`config.mk`:
```
export PLATFORM = ihp-sg13g2
export DESIGN_NAME = ifetch_warp_select
export DESIGN_NICKNAME = d
export VERILOG_FILES = /design/src/rtl/ifetch_warp_select.sv
export SDC_FILE = /design/constraint.sdc
export NUM_CORES = 1
export LEC_CHECK = 0
export BUFFER_PORTS_ARGS = -buffer_cell sg13g2_buf_4
export CAP_MARGIN = 20
export CORE_MARGIN = 22
export CORE_UTILIZATION = 30
export CTS_CLUSTER_SIZE = 8
export DETAILED_ROUTE_END_ITERATION = 7
export PLACE_DENSITY = 0.58
export SYNTH_ARGS = -nofsm -noshare
export SYNTH_HDL_FRONTEND = slang
export SYNTH_SLANG_ARGS = --single-unit
```
`constraint.sdc`:
```
create_clock -name clk -period 5.15 [get_ports clk]
set_input_delay 0.2575 -clock clk [delete_from_list [all_inputs] [get_ports clk]]
set_output_delay 0.2575 -clock clk [all_outputs]
set_load 0.01 [all_outputs]
```
`src/rtl/ifetch_warp_select.sv`:
```
// Fetch-front warp selector: one PC per warp, round-robin pick of an
// eligible warp per cycle, registered valid/stall request to the L1I tag stage.
//
// Ports:
//   clk, reset_n            clock, asynchronous active-low reset
//   warp_enable             per-warp run enable
//   ift_stall               tag stage cannot accept; hold the request
//   miss_valid/_warp_idx/_pc  L1I miss: park warp, rewind its PC
//   fill_valid/_warp_idx    line fill done: wake warp
//   redirect_valid/_warp_idx/_pc  branch/rollback PC override
//   ift_valid/_warp_idx/_pc/_addr  registered fetch request
//
// Optional feature: define IFETCH_WARP_SELECT_PERF_EN to add the
// perf_fetch_count / perf_idle_count outputs.
module ifetch_warp_select #(
    parameter int          NUM_WARPS      = 4,
    parameter int          WARP_IDX_WIDTH = 2,
    parameter logic [31:0] RESET_ADDR     = 32'h0000_0000
) (
    input  logic                      clk,
    input  logic                      reset_n,
    input  logic [NUM_WARPS-1:0]      warp_enable,
    input  logic                      ift_stall,
    input  logic                      miss_valid,
    input  logic [WARP_IDX_WIDTH-1:0] miss_warp_idx,
    input  logic [31:0]               miss_pc,
    input  logic                      fill_valid,
    input  logic [WARP_IDX_WIDTH-1:0] fill_warp_idx,
    input  logic                      redirect_valid,
    input  logic [WARP_IDX_WIDTH-1:0] redirect_warp_idx,
    input  logic [31:0]               redirect_pc,
    output logic                      ift_valid,
    output logic [WARP_IDX_WIDTH-1:0] ift_warp_idx,
    output logic [31:0]               ift_pc,
    output logic [31:0]               ift_addr
`ifdef IFETCH_WARP_SELECT_PERF_EN
    ,
    output logic [31:0]               perf_fetch_count,
    output logic [31:0]               perf_idle_count
`endif
);

    logic [31:0]               pc_q [NUM_WARPS];
    logic [31:0]               pc_d [NUM_WARPS];
    logic [NUM_WARPS-1:0]      waiting_q, waiting_d;
    logic [WARP_IDX_WIDTH-1:0] rr_ptr_q, rr_ptr_d;
    logic                      ift_valid_q, ift_valid_d;
    logic [WARP_IDX_WIDTH-1:0] ift_warp_idx_q, ift_warp_idx_d;
    logic [31:0]               ift_pc_q, ift_pc_d;

    logic [NUM_WARPS-1:0]      eligible;
    logic                      grant_valid;
    logic [WARP_IDX_WIDTH-1:0] grant_idx;
    logic [WARP_IDX_WIDTH-1:0] cand;
    logic                      issue;
    logic                      idle;
    logic [31:0]               miss_pc_al;
    logic [31:0]               redirect_pc_al;

    assign miss_pc_al     = miss_pc & ~32'h3;
    assign redirect_pc_al = redirect_pc & ~32'h3;

    // A warp being missed or redirected this cycle has a stale PC; mask it.
    always_comb begin
        eligible = '0;
        for (int w = 0; w < NUM_WARPS; w++) begin
            eligible[w] = warp_enable[w] & ~waiting_q[w]
                & ~(miss_valid && (miss_warp_idx == WARP_IDX_WIDTH'(w)))
                & ~(redirect_valid && (redirect_warp_idx == WARP_IDX_WIDTH'(w)));
        end
    end

    // Round-robin: first eligible warp at or above rr_ptr, wrapping.
    always_comb begin
        grant_valid = 1'b0;
        grant_idx   = '0;
        cand        = '0;
        for (int i = 0; i < NUM_WARPS; i++) begin
            cand = rr_ptr_q + WARP_IDX_WIDTH'(i);
            if (!grant_valid && eligible[cand]) begin
                grant_valid = 1'b1;
                grant_idx   = cand;
            end
        end
    end

    assign issue = ~ift_stall & grant_valid;
    assign idle  = ~ift_stall & ~grant_valid;

    // Later assignments win: redirect > miss > increment on PC,
    // miss set > fill clear on waiting.
    always_comb begin
        pc_d           = pc_q;
        waiting_d      = waiting_q;
        rr_ptr_d       = rr_ptr_q;
        ift_valid_d    = ift_valid_q;
        ift_warp_idx_d = ift_warp_idx_q;
        ift_pc_d       = ift_pc_q;

        if (issue) begin
            ift_valid_d      = 1'b1;
            ift_warp_idx_d   = grant_idx;
            ift_pc_d         = pc_q[grant_idx];
            pc_d[grant_idx]  = pc_q[grant_idx] + 32'd4;
            rr_ptr_d         = grant_idx + 1'b1;
        end else if (idle) begin
            ift_valid_d = 1'b0;
        end

        if (fill_valid)
            waiting_d[fill_warp_idx] = 1'b0;
        if (miss_valid) begin
            waiting_d[miss_warp_idx] = 1'b1;
            pc_d[miss_warp_idx]      = miss_pc_al;
        end
        if (redirect_valid)
            pc_d[redirect_warp_idx] = redirect_pc_al;
    end

    always_ff @(posedge clk or negedge reset_n) begin
        if (!reset_n) begin
            for (int w = 0; w < NUM_WARPS; w++)
                pc_q[w] <= RESET_ADDR;
            waiting_q      <= '0;
            rr_ptr_q       <= '0;
            ift_valid_q    <= 1'b0;
            ift_warp_idx_q <= '0;
            ift_pc_q       <= RESET_ADDR;
        end else begin
            pc_q           <= pc_d;
            waiting_q      <= waiting_d;
            rr_ptr_q       <= rr_ptr_d;
            ift_valid_q    <= ift_valid_d;
            ift_warp_idx_q <= ift_warp_idx_d;
            ift_pc_q       <= ift_pc_d;
        end
    end

    assign ift_valid    = ift_valid_q;
    assign ift_warp_idx = ift_warp_idx_q;
    assign ift_pc       = ift_pc_q;
    assign ift_addr     = ift_pc_q;

`ifdef IFETCH_WARP_SELECT_PERF_EN
    logic [31:0] perf_fetch_q, perf_fetch_d;
    logic [31:0] perf_idle_q, perf_idle_d;

    always_comb begin
        perf_fetch_d = perf_fetch_q + {31'd0, issue};
        perf_idle_d  = perf_idle_q + {31'd0, idle};
    end

    always_ff @(posedge clk or negedge reset_n) begin
        if (!reset_n) begin
            perf_fetch_q <= '0;
            perf_idle_q  <= '0;
        end else begin
            perf_fetch_q <= perf_fetch_d;
            perf_idle_q  <= perf_idle_d;
        end
    end

    assign perf_fetch_count = perf_fetch_q;
    assign perf_idle_count  = perf_idle_q;
`endif

endmodule

```
# == Word-level counts from Yosys, hierarchy flattened ==
# Cells that the tools add are included.
# word_totals
regBits,169
wordCells,129
# op_classes
n_eq_ne,6
muxes,39
n_reduce_logical,22
n_addsub,5
n_lt_le_gt_ge,14
bitwise,34
# ops
op,n
128-bit bitwise mux,3
128-bit two-way mux,3
32-bit demux with 2-bit select,3
32-bit two-way mux,5
32-bit binary-select mux with 2-bit select,1
"32-bit by 3-bit adder with 32-bit output, second input constant",1
"2-bit by 3-bit < comparator with 1-bit output, second input constant",6
1-bit logical AND,16
1-bit AND,14
1-bit NOT,14
1-bit two-way mux,12
"3-bit >= comparator, second input constant",3
"3-bit by 1-bit < comparator with 1-bit output, second input constant",3
2-bit NOT with 3-bit output,3
1-bit binary-select mux with 2-bit select,4
"2-bit equality test, second input constant",4
2-bit two-way mux,4
4-bit two-way mux,2
"2-bit by 1-bit adder with 2-bit output, second input constant",2
"2-bit adder, second input constant",2
4-bit AND,1
1-bit demux with 2-bit select,2
"2-bit by 1-bit equality test with 1-bit output, second input constant",2
"2-bit by 1-bit >= comparator with 1-bit output, second input constant",2
other kinds (5),8

# == Depth between registers and ports, before layout ==
# Gate-level depths: netlist (run 1).
# logic_depth
ltp_word,28
mapped_depth,17

# == Worst setup path after synthesis (run 1) ==
# Ideal clock, no wire load.
# synth_timing
path_type,input port to flip-flop
from,in redirect_warp_idx[0]
to,reg pc_q[125] in the netlist's numbering
setup_ns,0.117
t_required_ns,5.033
slack_ns,2.874
cell_stages,15
arrival_time_ns,2.159
n_path_buf,5
path_cell_list,buf_8 > nand3b_1 > buf_2 > and4_1 > a221oi_1 > buf_4 > and2_1 > buf_8 > buf_16 > a221oi_1 > nor4_1 > nand4_1 > nor4_2 > xor2_1 > a21o_1
# synth_rtl
item,line,rtl
"start, declared",30,"input logic [WARP_IDX_WIDTH-1:0] redirect_warp_idx,"
"end signal, assigned",130,pc_q <= pc_d;
"end, declared",43,logic [31:0] pc_q [NUM_WARPS];

==> impl_results.md, run 1 <==
- Crit end category: flip-flop
- Final Net Count: between 1,500 and 2,000
- Ratio of cells with drive above 1 in the final layout: 14.08%
- TritonRoute pass-1 iters: 5
- Register area share after synthesis: 42.40%
- Max-slew violation count: 0
- Pins over their fanout limit: 1
- Cell with the biggest individual delay on the critical path: sg13g2_nor2_1
- Power density normalized to cell area: 238.5 nW/um^2
- Num ports: 147
- Layout-stage area growth over the synthesis result: 17.42%
- Cell-by-cell trace of the critical path: buf_4 -> nand3b_1 -> buf_1 -> nand2_1 -> nor2b_1 -> a21oi_1 -> nor2_1 -> buf_1 -> mux4_1 -> nand4_1 -> buf_1 -> nor4_2 -> xor2_1 -> a21o_1
- Maximum clock path buffer count: 3
- Max-Slew Margin vs Limit: 63.10%
- Post-synthesis cell count: around 1,200
- Flip-flop cell with the highest count after synthesis: sg13g2_dfrbpq_1
- Highest attainable clock frequency: 270.9 MHz
- Post-route clock period utilization: 71.68%
- WL/cell: 39.80 um
- Number of warnings reported in the yosys synthesis log: 1
- Post-synth design cell area: 19,530 sq um
- Worst-margin pin slew: 925.2 ps
- Critical Path Most Common Cell: sg13g2_buf_1
- Commonest non-fill, non-tap cell in the layout: sg13g2_dfrbpq_1
- Post-Syn Area per Cell: 15.81 sq um
- RSZ-0062 raised after global routing: false
- Static leakage: about 2700 nW
- Overflow left after global routing: 0
- Die area: 89,490 sq um
- Cell area after placement: 21,350 sq um
- Data arrival, critical path: 3950 ps
- Delay contributed by the slowest stage of the critical path: between 500 and 600 ps
- Post-route cell area: 22,930 sq um
- Non-filler cells in the finished layout: around 1,400
- CTS tree: built
- Filler Cell Count: 4,146
- Kind of critical path: in2reg
- Result of the run: complete, but fails checks
- Count of inserted antenna diode cells: 0
- HPWL after DPL: 44,170 um
- Setup TNS after final layout: 0 ps
- Number of buffers added on ports: 142
- Core ar.: 64,550 sq um
- Mapped Nets: ~1,300
- Number of clock sinks seen by CTS: 169
- Clock insertion delay at the later pin of the skew report: 390 ps
- Num tapcells: 0
- Violations in the final reports: max-fanout violations
- Antenna viol nets, final: 0
- Starting density of the core: 30.26%
- GR Util All Layers: 8.274%
- Final count of negative-setup-slack endpoints: 0
- H-tree depth reported by CTS: 5
- Vias in the first global route: 10,609
- Number of synthesized register bits: 169
- DRT iter0 DRCs: 637
- Maximum capacitance violations: 0
- Wire length after detailed routing: 57,110 um
- Pin count of the biggest net entering global routing: 17
- Count of vias placed by the detailed router: approximately 11,000
- Horizontal extent of the die: ~300 um
- Number of vias per cell after detailed routing: between 7 and 8
- DRC Markers: 0
- Clock tree root driver cell: sg13g2_buf_8
- Clock Pin Slew Worst Setup and Hold Paths: 30 ps
- Hold Vio Cnt, Final: 0
- Critical path startpoint category: primary input
- Floorplan die height: 299.2 um
- Count of cells resized by post-cts repair: 0
- First-pass GRT wire length: 83,320 um
- Cell total after placement: 1,375
- Distinct cell type count after synthesis: 32
- Worst endpoint required time: 5410 ps
- HP Class: in2reg
- Std cell rows: 67
- RePlAce Congestion: 0.5211
- Total clock buffers created by CTS: 49
- Maximum fanout count along the critical path: 8
- Max Clock Skew: 21.93 ps
- Worst-case vdd ir drop: 3.471 mV
- Leading cell types in the layout, fill and taps excluded: 169 x sg13g2_dfrbpq_1, 145 x sg13g2_buf_1, 142 x sg13g2_buf_4
- Final critical delay including setup and external delays: between 3000 and 4000 ps
- Core utilization of the finished layout: 35.53%
- Number of antenna violations at the first check in global routing: 0
synthesized netlist by cell type (26+ instances only):
master / instances / area, sq um
sg13g2_nand2_1: 96 / 696.7
sg13g2_mux2_1: 43 / 780.2
sg13g2_nor3_1: 26 / 235.9
sg13g2_a21o_1: 51 / 647.7
sg13g2_buf_1: 114 / 827.4
sg13g2_a221oi_1: 46 / 667.7
sg13g2_dfrbpq_1: 169 / 8279
sg13g2_o21ai_1: 125 / 1134
sg13g2_nor2_1: 93 / 675.0
sg13g2_a22oi_1: 80 / 867.9
sg13g2_and2_1: 57 / 517.1
sg13g2_nand3_1: 33 / 299.4
sg13g2_inv_1: 39 / 212.3
sg13g2_a21oi_1: 72 / 653.2
power by group:
group          internal [mW]  switching, mW
clock network          0.928          0.453
registers               2.32          0.186
logic                  0.750          0.829
metal layers:
metal | wire length, um | global-route usage [%] | vias to the layer above
Metal1 | - | - | 4991
Metal2 | 25850 | 18.42 | 5055
Metal3 | 28030 | 14.62 | 436
Metal4 | 3123 | 0.4418 | 18
Metal5 | 107 | 0 | -
worst paths after layout:
path                                        start                      end  cells past startpoint  slack [ps]
setup reg to reg           waiting_q[1]$_DFF_PN0_       pc_q[61]$_DFF_PN0_                     13        1600
min in group asynchronous                 reset_n  rr_ptr_q[1]$_DFFE_PN0P_                      1         110
setup / recovery                 miss_warp_idx[0]       pc_q[63]$_DFF_PN0_                     14        1460
hold / removal                     redirect_pc[6]       pc_q[38]$_DFF_PN0_                      3          70
max in group asynchronous                 reset_n       pc_q[60]$_DFF_PN0_                      5        3850
hold reg to reg                pc_q[97]$_DFF_PN0_       pc_q[97]$_DFF_PN0_                      1         270
critical path, delay by kind of cell:
kind / cells / cell delay, ps
XOR/XNOR: 1 / 260
AND/OR/NAND/NOR: 6 / 1770
multiplexers: 1 / 250
AO/OA/AOI/OAI: 2 / 480
buffers and inverters: 4 / 910
kinds of logic after synthesis:
logic type / Yosys count / synth area share, %
and+or+nand+nor: 407 / 18.56
DFF: 169 / 42.40
AOI/OAI and AO/OA: 374 / 20.33
buffers and inverters: 189 / 7.870
xor gates and xnor gates: 29 / 2.156
muxes: 67 / 8.678
layout make-up:
type,instances,area (sq um),area share (%)
clock buffers,49,1504,6.559
clock inverters,9,48.99,0.2136
inverters,39,212.3,0.9257
multi-input cells,877,9714,42.36
flip-flops and latches,169,8279,36.10
repair buffers,292,3173,13.84
flip-flops by register name, summed over array words and instances (netlist names):
name          flops
ift_addr         32
ift_valid         1
ift_warp_idx      2
pc_q            128
rr_ptr_q          2
waiting_q         4
per-stage QoR:
| step | total power [mW] | setup WS, ps | hold slack [ps] |
|---|---|---|---|
| 2_1_floorplan | 3.454 | 2874 | 254.1 |
| 3_3_place_gp | 4.070 | 1305 | 263.4 |
| 3_5_place_dp | 4.087 | 1215 | 265.9 |
| 4_1_cts | 5.474 | 1583 | 26.86 |
| 5_1_grt | 5.710 | 1291 | 1.017 |
| 6_report | 5.469 | 1459 | 66.48 |
what timing repair did:
action,in CTS,in global routing
setup buffers,0,0
hold buffers,0,2
endpoints found under the hold margin,0,2
(Power assumes the default switching activity.)
==> inputs of run 2 (changes only) <==
==> constraint.sdc (replaced) <==
create_clock -name clk -period 3.8 [get_ports clk]
set_input_delay 0.19 -clock clk [delete_from_list [all_inputs] [get_ports clk]]
set_output_delay 0.19 -clock clk [all_outputs]
set_load 0.01 [all_outputs]
==> impl_results.md, run 2 (synthesized netlist as in run 1, its figures left out) <==
- Result of the run: complete, but fails checks
- Violations in the final reports: max-fanout violations
- CTS tree: built
- Global Route Metal2 Usage: 18.76%
- Busiest metal layer after global routing: Metal2
- H-tree depth reported by CTS: 5
- Worst Hold Launch: ift_stall
- Worst-margin pin slew: 619.3 ps
- Final count of negative-setup-slack endpoints: 0
- Max-Slew Margin vs Limit: 75.30%
- Layout-stage area growth over the synthesis result: 19.73%
- Horizontal extent of the die: approximately 300 um
- Number of vias per cell after detailed routing: 7.265
- WL/cell: 39.16 um
- Number of buffers added on ports: 142
- Highest attainable clock frequency: ~330 MHz
- Maximum capacitance violations: 0
- Overall Power: 7.447 mW
- Num ports: 147
- Vias in the first global route: between 10,000 and 15,000
- Num tapcells: 0
- RSZ-0062 raised after global routing: false
- Kind of critical path: in2reg
- Die area: 89,490 sq um
- Count of inserted antenna diode cells: 0
- Power density normalized to cell area: 318.5 nW/um^2
- Std cell rows: 67
- GR Util All Layers: 8.275%
- GR Metal4 Demand/Resource: less than 1%
- Metal3 track demand over resource in global routing: between 10% and 20%
- Total clock buffers created by CTS: 49
- Max-slew violation count: 0
- HP Class: in2reg
- Critical path startpoint category: primary input
- Register-to-register path setup slack: 790 ps
- RePlAce Congestion: 0.5218
- Pin count of the biggest net entering global routing: 17
- Reg-to-reg critical path endpoint: pc_q[57]$_DFF_PN0_
- Floorplan die height: ~300 um
- Commonest non-fill, non-tap cell in the layout: sg13g2_dfrbpq_1
- Antenna viol nets, final: 0
- Depth of the worst register-to-register path: 13
- Critical register-to-register path startpoint: waiting_q[1]$_DFF_PN0_
- Clock insertion delay at the later pin of the skew report: 390 ps
- HPWL after DPL: 44,680 um
- Number of clock sinks seen by CTS: about 170
- First-pass GRT wire length: between 80,000 and 90,000 um
- Clock Pin Slew Worst Setup and Hold Paths: 30 ps
- Hold path cells: 2
- Maximum clock path buffer count: 3
- Destination of the worst hold path: ift_valid$_DFFE_PN0P_
- Number of hold-repair buffers added at the cts stage: 11
- Crit end category: flip-flop
- DRT iter0 DRCs: 771
- Max FFs per register: 128
- Ratio of cells with drive above 1 in the final layout: between 10 and 15%
- Count of vias placed by the detailed router: 10,673
- Data arrival, critical path: 3290 ps
- Total setup buffers inserted after CTS: 0
- DRC Markers: 0
- Post-route clock period utilization: 79.80%
- TritonRoute pass-1 iters: 4
- Count of cells resized by post-cts repair: 0
- Core ar.: 64,550 sq um
- Final critical delay including setup and external delays: 3032 ps
- Overflow left after global routing: 0
- Wire length after detailed routing: 57,530 um
- Starting density of the core: a little under a third
- Filler Cell Count: 4,083
- Final Net Count: 1,542
- Leading cell types in the layout, fill and taps excluded: 169 x sg13g2_dfrbpq_1, 153 x sg13g2_buf_1, 143 x sg13g2_buf_4
- Largest register by flop count: pc_q
- Number of antenna violations at the first check in global routing: 0
- Static leakage: 2727 nW
- Worst-case vdd ir drop: 4.777 mV
- Hold Vio Cnt, Final: 0
- Setup TNS after final layout: 0 ps
- Maximum fanout count along the critical path: 8
- Max Clock Skew: 21.01 ps
- Clock tree root driver cell: sg13g2_buf_8
- Worst endpoint required time: slightly above 4000 ps
- Pins over their fanout limit: 1
## run 2: final cells by class
class                   instances  area [sq um]  area share [%]
clock buffers                  49          1504           6.432
repair buffers                326          3625           15.50
inverters                      39         212.3          0.9078
flip-flops and latches        169          8279           35.41
multi-input cells             877          9714           41.54
clock inverters                 9         48.99          0.2095
## run 2: worst max path at each step
| stage | end | slack, ps | cells past startpoint | startpoint |
|---|---|---|---|---|
| after global routing | pc_q[62]$_DFF_PN0_ | 530 | 12 | waiting_q[1]$_DFF_PN0_ |
| after CTS | pc_q[63]$_DFF_PN0_ | 790 | 11 | waiting_q[1]$_DFF_PN0_ |
| after global placement | pc_q[93]$_DFF_PN0_ | 540 | 14 | miss_warp_idx[1] |
| final | pc_q[51]$_DFF_PN0_ | 770 | 15 | miss_warp_idx[1] |
| after detailed placement | pc_q[63]$_DFF_PN0_ | 470 | 12 | redirect_warp_idx[1] |
| after floorplan | pc_q[125]$_DFF_PN0_ | 1590 | 15 | redirect_warp_idx[0] |
## run 2: metrics by stage
stage	utilization [%]	worst slack [ps]	cells	hold slack, ps	cell area, sq um
final	36.23	767.6	1469	40.02	23380
after global routing	36.23	527.9	1469	-1.119	23380
after CTS	35.97	788.0	1459	0.1224	23220
after detailed placement	33.29	466.3	1390	266.0	21490
after global placement	33.29	538.6	1390	263.4	21490
after floorplan	-	1591	1235	254.1	19530
## run 2: power by group
group	switching, mW	internal, mW
Combinational	1.12	1.04
Clock	0.622	1.26
Sequential	0.258	3.14
## run 2: worst max-delay path, cell delays in order
cell and delay (ps):
sg13g2_buf_4 60, sg13g2_buf_1 140, sg13g2_nand3b_1 200, sg13g2_buf_1 210, sg13g2_and3_1 150, sg13g2_o21ai_1 140, sg13g2_a21oi_1 130, sg13g2_nor2_1 460
sg13g2_buf_1 310, sg13g2_nand3_1 370, sg13g2_buf_1 260, sg13g2_and3_1 140, sg13g2_a221oi_1 70, sg13g2_dlygate4sd3_1 400, sg13g2_o21ai_1 50
## run 2: routing by layer
layer   part of all wire, %  up-vias  routed length, um
Metal2                   46     5125              26220
Metal5                 0.14        -                 81
Metal1                    -     5056                  -
Metal4                  6.2        7               3580
Metal3                   48      485              27650
==> inputs of run 3 (changes only) <==
==> constraint.sdc (replaced) <==
create_clock -name clk -period 2.9 [get_ports clk]
set_input_delay 0.145 -clock clk [delete_from_list [all_inputs] [get_ports clk]]
set_output_delay 0.145 -clock clk [all_outputs]
set_load 0.01 [all_outputs]
==> impl_results.md, run 3 (synthesized netlist as in run 1, its figures left out) <==
- RSZ-0062 raised after global routing: false
- Delay contributed by the slowest stage of the critical path: 390 ps
- Count of vias placed by the detailed router: 10,830
- Final critical delay including setup and external delays: 2786 ps
- First-pass GRT wire length: 84,280 um
- Violations in the final reports: max-fanout violations
- TritonRoute pass-1 iters: 5
- Final Net Count: 1,595
- Data arrival, critical path: about 3100 ps
- Reg-to-reg critical path endpoint: pc_q[3]$_DFF_PN0_
- Largest register by flop count: pc_q
- Die area: 89,490 sq um
- Maximum capacitance violations: 0
- GR Util All Layers: between 8 and 9%
- Max-slew violation count: 0
- Critical register-to-register path startpoint: waiting_q[1]$_DFF_PN0_
- Core ar.: 64,550 sq um
- Hold path cells: 3
- Overall Power: 9.866 mW
- Clock tree root driver cell: sg13g2_buf_8
- RePlAce Congestion: 0.5178
- Final count of negative-setup-slack endpoints: 0
- Depth of the worst register-to-register path: 12
- Maximum clock path buffer count: 3
- CTS tree: built
- Num tapcells: 0
- Metal2 routed wirelength after detailed routing: 26,940 um
- Total setup buffers inserted after CTS: 0
- Number of clock sinks seen by CTS: between 150 and 200
- Worst Hold Launch: redirect_pc[12]
- Pin count of the biggest net entering global routing: 17
- Total clock buffers created by CTS: 49
- Highest attainable clock frequency: ~360 MHz
- Wire length after detailed routing: 57,690 um
- Metal3 wire len: 27,490 um
- Worst endpoint required time: 3160 ps
- Layout-stage area growth over the synthesis result: 23.55%
- Destination of the worst hold path: pc_q[44]$_DFF_PN0_
- Number of vias per cell after detailed routing: 7.116
- Total length of routed Metal4 wires: 3141 um
- DRC Markers: 0
- Antenna viol nets, final: 0
- Static leakage: 2687 nW
- Crit end category: flip-flop
- Worst-margin pin slew: 471.6 ps
- Max FFs per register: 128
- H-tree depth reported by CTS: 5
- Number of antenna violations at the first check in global routing: 0
- Vias in the first global route: ~11,000
- Max Clock Skew: approximately 16 ps
- HP Class: in2reg
- Num ports: 147
- Number of buffers added on ports: 142
- Hold Vio Cnt, Final: 0
- WL/cell: around 38 um
- Critical Path Most Common Cell: sg13g2_buf_2
- Register-to-register path setup slack: 110 ps
- Post-route clock period utilization: 96.08%
- Count of inserted antenna diode cells: 0
- Cell with the biggest individual delay on the critical path: sg13g2_dlygate4sd3_1
- Result of the run: complete, but fails checks
- Ratio of cells with drive above 1 in the final layout: 15.05%
- Kind of critical path: reg2reg
- Std cell rows: 67
- Commonest non-fill, non-tap cell in the layout: sg13g2_dfrbpq_1
- Power density normalized to cell area: 408.9 nW/um^2
- Clock Pin Slew Worst Setup and Hold Paths: 30 ps
- Maximum fanout count along the critical path: 8
- Clock insertion delay at the later pin of the skew report: 390 ps
- Starting density of the core: 30.26%
- Leading cell types in the layout, fill and taps excluded: 169 x sg13g2_dfrbpq_1, 163 x sg13g2_buf_1, 144 x sg13g2_buf_4
- Worst-case vdd ir drop: roughly 5.5 mV
- Max-Slew Margin vs Limit: 81.19%
- Pins over their fanout limit: 1
- Setup TNS after final layout: 0 ps
- Floorplan die height: 299.2 um
- HPWL after DPL: 44,830 um
- Cell-by-cell trace of the critical path: nor2b_1 -> nand3_1 -> a221oi_1 -> buf_2 -> buf_2 -> nand2_1 -> buf_2 -> mux4_1 -> xor2_1 -> a221oi_1 -> nor3_1 -> dlygate4sd3_1
- Critical path startpoint category: flip-flop
- Horizontal extent of the die: 299.2 um
- Overflow left after global routing: 0
- DRT iter0 DRCs: 674
-- run 3: routing by layer --
metal / track usage (%) / share of wire (%) / up-vias
Metal2: 19.37 / 47 / 5194
Metal4: 0.4562 / 5.4 / 14
Metal3: 14.13 / 48 / 452
Metal5: 0 / 0.21 / -
Metal1: - / - / 5170
-- run 3: metrics by stage --
stage | area [sq um] | hold slack [ps] | std cells | util (%) | worst slack (ps)
final | 24130 | 10.22 | 1522 | 37.38 | 113.6
after detailed placement | 21810 | 266.5 | 1418 | 33.79 | 101.2
after CTS | 24050 | 0.8117 | 1518 | 37.26 | 39.59
after floorplan | 19530 | 242.0 | 1235 | - | 736.4
after global routing | 24130 | 0.1432 | 1522 | 37.38 | 14.26
after global placement | 21810 | 263.5 | 1418 | 33.79 | 153.8
-- run 3: power by group --
group / switching, mW / internal (mW)
Combinational: 1.50 / 1.44
Sequential: 0.341 / 4.12
Clock: 0.821 / 1.65
Total: 2.66 / 7.20
-- run 3: area by class of cell --
cell class	instances	area (sq um)
inverter	39	212.3
fill	4079	40420
multi-input combinational	877	9723
clock buffer	49	1504
timing repair buffer	379	4362
sequential	169	8279
clock inverter	9	48.99
-- run 3: critical path, delay by kind of cell, from the launching register on --
family | cells | cell delay (ps)
simple gates | 4 | 600
flops | 1 | 180
compound gates | 2 | 400
mux | 1 | 340
xor+xnor | 1 | 240
buf+inv | 4 | 910
-- run 3: what timing repair did --
item                                    CTS  global route
hold endpoints to repair                 71             8
hold buffers                             42             4
resized for setup                         0             3
endpoints found under the setup margin    0             8
-- run 3: how the worst max path moves through the flow --
stage,startpoint,to,slack (ps),cells after the start
floorplan,redirect_warp_idx[0],pc_q[125]$_DFF_PN0_,740,15
global placement,miss_warp_idx[1],pc_q[89]$_DFF_PN0_,150,14
detailed placement,miss_warp_idx[1],pc_q[127]$_DFF_PN0_,100,12
CTS,waiting_q[1]$_DFF_PN0_,pc_q[3]$_DFF_PN0_,40,13
global route,waiting_q[1]$_DFF_PN0_,pc_q[3]$_DFF_PN0_,10,12
finish,waiting_q[1]$_DFF_PN0_,pc_q[3]$_DFF_PN0_,110,12
